===== config.mk =====
export PLATFORM = ihp-sg13g2
export DESIGN_NAME = matrix_operand_loader
export DESIGN_NICKNAME = d
export VERILOG_FILES = /design/src/rtl/matrix_operand_loader.sv
export SDC_FILE = /design/constraint.sdc
export NUM_CORES = 1
export LEC_CHECK = 0
export BUFFER_PORTS_ARGS = -buffer_cell sg13g2_buf_2
export CAP_MARGIN = 10
export CORE_MARGIN = 18
export CORE_UTILIZATION = 45
export CTS_BUF_LIST = sg13g2_buf_8
export CTS_CLUSTER_DIAMETER = 80
export DETAILED_ROUTE_END_ITERATION = 7
export GPL_TIMING_DRIVEN = 0
export HOLD_SLACK_MARGIN = 0.05
export PLACE_DENSITY = 0.69
export SYNTH_ARGS = -nofsm -noshare
export SYNTH_HDL_FRONTEND = slang
export SYNTH_SLANG_ARGS = --single-unit
export TNS_END_PERCENT = 5

===== constraint.sdc =====
create_clock -name clk -period 3.52 [get_ports clk]
set_clock_uncertainty 0.05 [all_clocks]
set_input_delay 0.176 -clock clk [delete_from_list [all_inputs] [get_ports clk]]
set_output_delay 0.176 -clock clk [all_outputs]
set_load 0.02 [all_outputs]

===== src/rtl/matrix_operand_loader.sv =====
// Byte-stream loader that fills two 4x4 operand matrices and launches matrix_addition.
// Optional WAIT watchdog is compiled in with `define MATRIX_LOADER_TIMEOUT_EN.
//
// state  | meaning
// LOAD_A | accepting bytes into a_out, row-major
// LOAD_B | accepting bytes into b_out, row-major
// START  | holding start high for START_CYCLES cycles
// WAIT   | operands stable, waiting for the adder's done
module matrix_operand_loader #(
   parameter int START_CYCLES   = 2,
   parameter int TIMEOUT_CYCLES = 2500
) (
   input  logic                   clk,
   input  logic                   rst_n,
   input  logic [7:0]             in_data,
   input  logic                   in_valid,
   output logic                   in_ready,
   output logic [0:3][0:3][7:0]   a_out,
   output logic [0:3][0:3][7:0]   b_out,
   output logic                   start,
   input  logic                   done,
   output logic                   busy,
   output logic                   timeout_err
);

   typedef enum logic [1:0] {LOAD_A, LOAD_B, START, WAIT} state_t;

   localparam logic [3:0] START_LAST = 4'(START_CYCLES - 1);

   state_t     state;
   logic [3:0] idx;
   logic [3:0] start_cnt;
   logic       done_seen;
   logic       xfer;

`ifdef MATRIX_LOADER_TIMEOUT_EN
   localparam logic [15:0] WD_LAST = 16'(TIMEOUT_CYCLES - 1);
   logic [15:0] wd_cnt;
`endif

   assign xfer = in_valid && in_ready;

   always_ff @(posedge clk or negedge rst_n) begin
      if (!rst_n) begin
         state     <= LOAD_A;
         idx       <= 4'd0;
         start_cnt <= 4'd0;
         done_seen <= 1'b0;
         in_ready  <= 1'b0;
         start     <= 1'b0;
         busy      <= 1'b0;
         a_out     <= '0;
         b_out     <= '0;
`ifdef MATRIX_LOADER_TIMEOUT_EN
         wd_cnt      <= 16'd0;
         timeout_err <= 1'b0;
`endif
      end else begin
         case (state)
            LOAD_A: begin
               in_ready  <= 1'b1;
               done_seen <= 1'b0;
               if (xfer) begin
                  a_out[idx[3:2]][idx[1:0]] <= in_data;
                  idx <= idx + 4'd1;
                  if (idx == 4'd15)
                     state <= LOAD_B;
               end
            end
            LOAD_B: begin
               if (xfer) begin
                  b_out[idx[3:2]][idx[1:0]] <= in_data;
                  idx <= idx + 4'd1;
                  if (idx == 4'd15) begin
                     state     <= START;
                     in_ready  <= 1'b0;
                     start     <= 1'b1;
                     busy      <= 1'b1;
                     start_cnt <= 4'd0;
                  end
               end
            end
            START: begin
               start_cnt <= start_cnt + 4'd1;
               if (done)
                  done_seen <= 1'b1;
               if (start_cnt == START_LAST) begin
                  start <= 1'b0;
                  // A fast adder may already have finished inside the start window.
                  if (done_seen) begin
                     state     <= LOAD_A;
                     in_ready  <= 1'b1;
                     busy      <= 1'b0;
                     done_seen <= 1'b0;
                  end else begin
                     state <= WAIT;
`ifdef MATRIX_LOADER_TIMEOUT_EN
                     wd_cnt <= 16'd0;
`endif
                  end
               end
            end
            WAIT: begin
               if (done || done_seen) begin
                  state     <= LOAD_A;
                  in_ready  <= 1'b1;
                  busy      <= 1'b0;
                  done_seen <= 1'b0;
               end
`ifdef MATRIX_LOADER_TIMEOUT_EN
               else if (wd_cnt == WD_LAST) begin
                  timeout_err <= 1'b1;
                  state       <= LOAD_A;
                  in_ready    <= 1'b1;
                  busy        <= 1'b0;
                  done_seen   <= 1'b0;
               end else begin
                  wd_cnt <= wd_cnt + 16'd1;
               end
`endif
            end
            default: begin
               state    <= LOAD_A;
               in_ready <= 1'b0;
               start    <= 1'b0;
               busy     <= 1'b0;
            end
         endcase
      end
   end

`ifndef MATRIX_LOADER_TIMEOUT_EN
   // No watchdog in this build; the parameter only keeps the interface uniform.
   assign timeout_err = 1'b0 & (TIMEOUT_CYCLES == 0);
`endif

endmodule


==> out/results.tsv, run 1 <==
stage	metric	value	unit
pwr	p_total	10830	uW
clock_network	cts_buffers	43	
clock_network	path_clk_slew	30	ps
sta	finalCriticalPeriod	1705	ps
logic_synthesis	yosysWarningCount	1	
sta	report.final.setup_viol	0	
drt	drt_wl_total	44980	um
pwr	max-vdd-ir-drop	6.394	mV
layout	nets	1113	
die	rows	55	
layout	drive_gt1_share	33.73	%
clock_network	clkLatencyLatePin	280	ps
logic_synthesis	synth_area	0.01972	sq mm
placement	portBuffers	262	
flow_run	max_cap_viol_count	0	
placement	dp.cells	1056	
worst_setup_path	criticalPathCategory	flop to flop	
clock_network	cts_buffer_depth	3	
worst_setup_path	cp.depth	9	
worst_setup_path	critPathLaunchType	flop	
global_routing	grt_max_degree	9	
clock_network	cts_hold_buffers	0	
pwr	p_leak	1.392	uW
global_routing	antenna_found_initial	0	
global_routing	grt_pass1_wl	65300	um
sta	clock.fmax	586.5	MHz
layout	final-instance-count-excl-fill	1106	
sta	drv_slew	0	
global_routing	grt_overflow_total	0	
logic_synthesis	synth_top_cell_by_area	dfrbpq_1	
sta	fin_crit_sh	48.44	%
die	tap-cell-count	0	
worst_setup_path	end_kind	flop	
logic_synthesis	synth_top_area_share	67.07	%
clock_network	postCtsResizedCells	0	
clock_network	cts_setup_buffers	0	
placement	place.gp.congestion	0.5794	
drt	dr.pass1.iters	4	
global_routing	grt_pass1_vias	7630	
global_routing	track_usage	9.756	%
drt	drt_iter0_drc	291	
die	die_w	245.3	um
min_path	holdPathStages	3	
drt	final_antenna_net_count	0	
min_path	hold_path.class	primary input to flop	
logic_synthesis	seq_area_frac_synth	67.07	%
pwr	p_per_area	454.3	mW/mm^2
layout	syn2layout_area_growth	20.89	%
logic_synthesis	yosys-top-cells-area	dfrbpq_1 67%, mux2_1 23%, buf_1 1.3%, buf_2 1.1%, buf_4 0.96%	
worst_setup_path	worstPathMaxFanout	8	
die	initial_core_util	45.43	%
drt	vias	6783	
layout	final_cell_mix	286 x buf_2, 270 x dfrbpq_1, 248 x mux2_1	
clock_network	htree_num_levels	3	
drt	via_per_inst	6.133	
die	die_h	245.3	um
worst_setup_path	slowest_stage	buf_1	
sta	rsz0062_at_grt	false	
layout	antennaDiodeCount	0	
worst_setup_path	crit_top_cell	buf_1	
logic_synthesis	synth_seq_cells	270	
worst_setup_path	worst-path-buf-inv	6	
worst_setup_path	crit_family	buffers and inverters	
layout	fillers	2249	
clock_network	root_buffer	buf_8	
sta	slew_headroom	87.37	%
layout	multiInputGateArea	0.005646	sq mm
die	coreArea	0.04341	sq mm
placement	post-dp-hpwl	35290	um
worst_setup_path	r2r_cells	9	
drt	remaining_drc_errors	0	
die	pin_count	272	
clock_network	cts_tree	done	
layout	regArea	0.01323	sq mm
drt	wire_per_inst	40.67	um
worst_setup_path	cp.required	3630	ps
worst_setup_path	arrival	1820	ps
logic_synthesis	syn_inst	714	
outcome	status	finished, final reports clean	
logic_synthesis	synth_cell_types	33	
logic_synthesis	syn-num-nets	726	
sta	tightest_slew	316.6	ps
die	fp.dieArea	0.06019	sq mm
worst_setup_path	path_cells	buf_8 -> buf_1 -> or2_1 -> buf_2 -> buf_1 -> nor3_1 -> buf_2 -> buf_1 -> mux2_1	
worst_setup_path	cp_slowest_stage_delay	250	ps
sta	drv_fanout	0	
logic_synthesis	syn_avg_cell_area	27.62	sq um
clock_network	cts_sinks	270	
sta	finalHoldViolCount	0	
layout	final_common_cell	buf_2	
==> Yosys cell counts, drive strengths merged <==
cell and number:
nor2b 5, nor3 16, a21oi 9, nor4 3, and4 1, nand2 10, or2 3, o21ai 5
nand2b 7, mux2 256, or3 4, nor2 21, buf 78, dfrbpq 270, nand4 5, xor2 2
inv 7, and3 2, tielo 1, nand3 4, xnor2 2, a22oi 3
==> routing by layer <==
metal | GRT usage (%) | routed length, um
Metal3 | 16.81 | 21770
Metal2 | 22.81 | 22890
Metal4 | 0 | 295
Metal5 | 0 | 23
==> power breakdown <==
part / internal, uW / switching (uW) / total (uW)
clock: 1030 / 758 / 1780
combinational: 1330 / 1490 / 2820
sequential: 5790 / 435 / 6220
==> stage by stage <==
step	TNS [ps]	instance area [sq um]	setup WS, ps	hold slack [ps]	utilization, %
after floorplan	0	19720	2263	223.0	-
after global placement	-23340	22100	-188.2	258.3	50.90
after detailed placement	0	22680	1831	258.2	52.24
final	0	23840	1815	92.61	54.92
after global routing	0	23840	1698	85.14	54.92
after CTS	0	23840	1810	73.46	54.92
==> worst paths after layout <==
check                                 startpoint                     to  slack [ps]
hold / removal                              done  done_seen$_DFFE_PN0P_          90
min in group asynchronous                  rst_n  a_out[97]$_DFFE_PN0P_         220
setup / recovery            state[1]$_DFFE_PN0P_   a_out[5]$_DFFE_PN0P_        1810
max in group asynchronous                  rst_n  a_out[39]$_DFFE_PN0P_        2320
hold reg to reg            a_out[79]$_DFFE_PN0P_  a_out[79]$_DFFE_PN0P_         260
setup reg to reg            state[1]$_DFFE_PN0P_   a_out[5]$_DFFE_PN0P_        1810
==> worst min-delay path, cell delays in order <==
cell and delay (ps):
buf_2 70, o21ai_1 90, o21ai_1 60
==> flip-flops by register name, summed over array words and instances (netlist names) <==
name / cells
a_out: 128
b_out: 128
idx: 4
start_cnt: 4
state: 2
busy: 1
done_seen: 1
in_ready: 1
start: 1
==> layout make-up <==
type	count	share of cell area [%]
repair buffers	342	12.40
clock buffers	49	4.848
clock inverters	1	0.03044
plain buffers	78	3.364
inverters	7	0.1598
flip-flops and latches	270	55.48
tie cells	1	0.03044
multi-input cells	358	23.68
==> cells by family (layout without fill, tap and decap cells) <==
logic type | after synthesis | in the layout | share of synthesized area, %
AO/OA/AOI/OAI | 17 | 17 | 0.8091
XOR/XNOR | 4 | 4 | 0.2944
buffers and inverters | 85 | 477 | 4.260
flip-flops | 270 | 270 | 67.07
multiplexers | 256 | 256 | 23.63
other | 1 | 1 | 0.03680
AND/OR/NAND/NOR | 81 | 81 | 3.901
No activity file was read; power rests on OpenSTA's default activity.
==> inputs of run 2 (changes only) <==
--- a/config.mk
+++ b/config.mk
@@ -5,6 +5,7 @@
 export SDC_FILE = /design/constraint.sdc
 export NUM_CORES = 1
 export LEC_CHECK = 0
+export ABC_AREA = 1
 export BUFFER_PORTS_ARGS = -buffer_cell sg13g2_buf_2
 export CAP_MARGIN = 10
 export CORE_MARGIN = 18
==> constraint.sdc (replaced) <==
create_clock -name clk -period 1.7 [get_ports clk]
set_clock_uncertainty 0.05 [all_clocks]
set_input_delay 0.085 -clock clk [delete_from_list [all_inputs] [get_ports clk]]
set_output_delay 0.085 -clock clk [all_outputs]
set_load 0.02 [all_outputs]
==> run 2 against run 1 <==
Net effect: clock power increased by 110%; setup slack got worse by 1700 ps; die area decreased by 0.60%; synthesized cell count increased by 38%; highest routed layer is now Metal4.
==> out/results.tsv, run 2 <==
stage	metric	value	unit	change
worst_setup_path	end_kind	flop		unchanged
sta	drv_slew	0		unchanged
sta	finalCriticalPeriod	1578	ps	was 1705 ps
logic_synthesis	yosysWarningCount	1		unchanged
layout	final_cell_mix	274 x buf_2, 270 x dfrbpq_1, 262 x nand2_1		was 286 x buf_2, 270 x dfrbpq_1, 248 x mux2_1
logic_synthesis	synth_area	0.01958	sq mm	was 0.01972 sq mm
worst_setup_path	cp_slowest_stage_delay	210	ps	was 250 ps
sta	finalHoldViolCount	0		unchanged
sta	slew_headroom	86.93	%	was 87.37%
die	die_w	244.6	um	was 245.3 um
logic_synthesis	seq_area_frac_synth	67.55	%	was 67.07%
drt	via_per_inst	6.013		was 6.133
clock_network	cts_buffers	43		unchanged
logic_synthesis	syn_avg_cell_area	19.94	sq um	was 27.62 sq um
worst_setup_path	arrival	1670	ps	was 1820 ps
die	tap-cell-count	0		unchanged
global_routing	busiest_layer	Metal2		unchanged
logic_synthesis	synth_seq_cells	270		unchanged
worst_setup_path	worstPathMaxFanout	8		unchanged
logic_synthesis	synth_cell_types	23		was 33
global_routing	antenna_found_initial	0		unchanged
min_path	hold_path.class	primary input to flop		unchanged
layout	drive_gt1_share	29.12	%	was 33.73%
worst_setup_path	worst-path-buf-inv	8		was 6
global_routing	grt.metal3_usage	18.34	%	was 16.81%
logic_synthesis	yosysMostFrequentCell	dfrbpq_1		unchanged
logic_synthesis	syn_inst	982		was 714
logic_synthesis	synth_top_cell_by_area	dfrbpq_1		unchanged
drt	drt_iter0_drc	519		was 291
pwr	max-vdd-ir-drop	15.82	mV	was 6.394 mV
worst_setup_path	cp.required	1800	ps	was 3630 ps
outcome	status	finished, final reports clean		unchanged
worst_setup_path	critPathLaunchType	flop		unchanged
drt	final_antenna_net_count	0		unchanged
flow_run	max_cap_viol_count	0		unchanged
drt	wire_per_inst	34.89	um	was 40.67 um
worst_setup_path	crit_family	buffers and inverters		unchanged
global_routing	track_usage	10.64	%	was 9.756%
clock_network	cts_tree	done		unchanged
logic_synthesis	ys.flop_type	dfrbpq_1		unchanged
die	pin_count	272		unchanged
clock_network	path_clk_slew	30	ps	about the same
logic_synthesis	syn-num-nets	994		was 726
drt	vias	8568		was 6783
layout	syn2layout_area_growth	23.36	%	was 20.89%
sta	fin_crit_sh	92.84	%	was 48.44%
layout	fin_area	0.02416	sq mm	was 0.02384 sq mm
pwr	p_per_area	964.7	mW/mm^2	was 454.3 mW/mm^2
sta	report.final.setup_viol	0		unchanged
drt	drt_wl_total	49710	um	was 44980 um
sta	tightest_slew	327.7	ps	was 316.6 ps
global_routing	grtUsagemetal4	0.1969	%	was 0%
sta	rsz0062_at_grt	false		unchanged
layout	nets	1432		was 1113
die	fp.dieArea	0.05983	sq mm	was 0.06019 sq mm
global_routing	grt_max_degree	9		unchanged
placement	place.gp.congestion	0.5714		was 0.5794
drt	dr.pass1.iters	7		was 4
die	initial_core_util	46.05	%	was 45.43%
clock_network	root_buffer	buf_8		unchanged
placement	portBuffers	270		was 262
placement	post-dp-hpwl	38640	um	was 35290 um
logic_synthesis	yosys-top-cells-area	dfrbpq_1 68%, o21ai_1 12%, nand2_1 9.7%, nand2_2 2.6%, buf_8 1.7%		was dfrbpq_1 67%, mux2_1 23%, buf_1 1.3%, buf_2 1.1%, buf_4 0.96%
clock_network	cts_buffer_depth	3		unchanged
layout	reg_top3	a_out: 128 flops, b_out: 128 flops		unchanged
sta	drv_fanout	0		unchanged
clock_network	cts_sinks	270		unchanged
logic_synthesis	synth_top_area_share	67.55	%	was 67.07%
pwr	p_total	23300	uW	was 10830 uW
worst_setup_path	criticalPathCategory	flop to flop		unchanged
layout	final_common_cell	buf_2		unchanged
global_routing	use_metal2	24.62	%	was 22.81%
die	die_h	244.6	um	was 245.3 um
logic_synthesis	synth.top_cells.by_count	270 x dfrbpq_1, 262 x nand2_1, 254 x o21ai_1		was 270 x dfrbpq_1, 248 x mux2_1, 35 x buf_1
die	coreArea	0.04252	sq mm	was 0.04341 sq mm
worst_setup_path	path_cells	buf_16 -> inv_4 -> nor2_2 -> inv_2 -> nor2_2 -> buf_8 -> buf_16 -> buf_2 -> nand2_2 -> buf_8 -> buf_1 -> o21ai_1		was buf_8 -> buf_1 -> or2_1 -> buf_2 -> buf_1 -> nor3_1 -> buf_2 -> buf_1 -> mux2_1
drt	remaining_drc_errors	0		unchanged
global_routing	grt_pass1_wl	71050	um	was 65300 um
clock_network	clkLatencyLatePin	280	ps	about the same
sta	clock.fmax	633.6	MHz	was 586.5 MHz
placement	post_dp_cell_area	0.02281	sq mm	was 0.02268 sq mm
worst_setup_path	slowest_stage	dfrbpq_1		was buf_1
die	rows	54		was 55
layout	antennaDiodeCount	0		unchanged
global_routing	grt_overflow_total	0		unchanged
global_routing	grt_pass1_vias	8989		was 7630
pwr	p_leak	1.303	uW	was 1.392 uW
clock_network	htree_num_levels	3		unchanged
run 2: cell types whose count changed in the layout (fill, tap and decap cells not counted), sizes merged, moves of 5 or more:
cell / change
nand2: +298
mux2: -256
o21ai: +249
buf: +31
inv: +16
nor3: -14
nor2: +11
dlygate4sd3: +7
a21oi: +6
nand2b: -6
nand4: -5
run 2: cells by family after synthesis:
kind of cell,Yosys count,synth area share (%)
AO/OA/AOI/OAI,270,12.52
XOR/XNOR,3,0.2224
buffers and inverters,88,5.662
flip-flops,270,67.55
other,1,0.03706
AND/OR/NAND/NOR,350,14.01
run 2: final timing paths:
path,startpoint,cells past startpoint,to,slack (ps)
min in group asynchronous,rst_n,3,a_out[37]$_DFFE_PN0P_,320
worst max register to register,state[0]$_DFFE_PN0P_,12,b_out[85]$_DFFE_PN0P_,120
worst min-delay path,in_data[6],3,a_out[30]$_DFFE_PN0P_,80
worst min register to register,b_out[47]$_DFFE_PN0P_,2,b_out[47]$_DFFE_PN0P_,240
max in group asynchronous,rst_n,6,a_out[0]$_DFFE_PN0P_,510
worst max-delay path,state[0]$_DFFE_PN0P_,12,b_out[85]$_DFFE_PN0P_,120
run 2: final cells by class:
cell class              count  area (sq um)
plain buffers              65         976.1
clock buffers              49          1156
clock inverters             1         7.258
fillers                  2280         18370
inverters                  23         132.5
multi-input cells         623          5238
flip-flops and latches    270         13230
tie cells                   1         7.258
repair buffers            393          3411
run 2: power by group:
| part | internal [uW] | switching (uW) | total (uW) |
|---|---|---|---|
| logic | 2340 | 3770 | 6110 |
| registers | 12400 | 1040 | 13500 |
| clock network | 2120 | 1610 | 3740 |
run 2: worst min-delay path: stages:
cell,delay (ps)
buf_2,60
inv_1,140
o21ai_1,90
run 2: stage by stage:
step	utilization [%]	std cells	setup WS (ps)	TNS (ps)	hold WS, ps
detailed placement	53.65	1360	-19.96	-62.89	230.5
global placement	51.81	1252	-1980	-500710	226.6
global route	56.81	1425	3.437	0	66.61
floorplan	-	982	603.1	0	132.0
CTS	56.68	1418	48.05	0	66.24
finish	56.81	1425	121.7	0	80.35
run 2: metal layers:
layer	wire, um	share of wire [%]
Metal5	0	0
Metal4	844	1.7
Metal3	23680	48
Metal2	25190	51
run 2: timing repair:
action	4_1_cts	5_1_grt
endpoints found under the setup margin	5	47
pin swaps	2	2
hold buffers	7	0
setup buffers	1	7
resized for setup	1	2
hold endpoints to repair	11	0
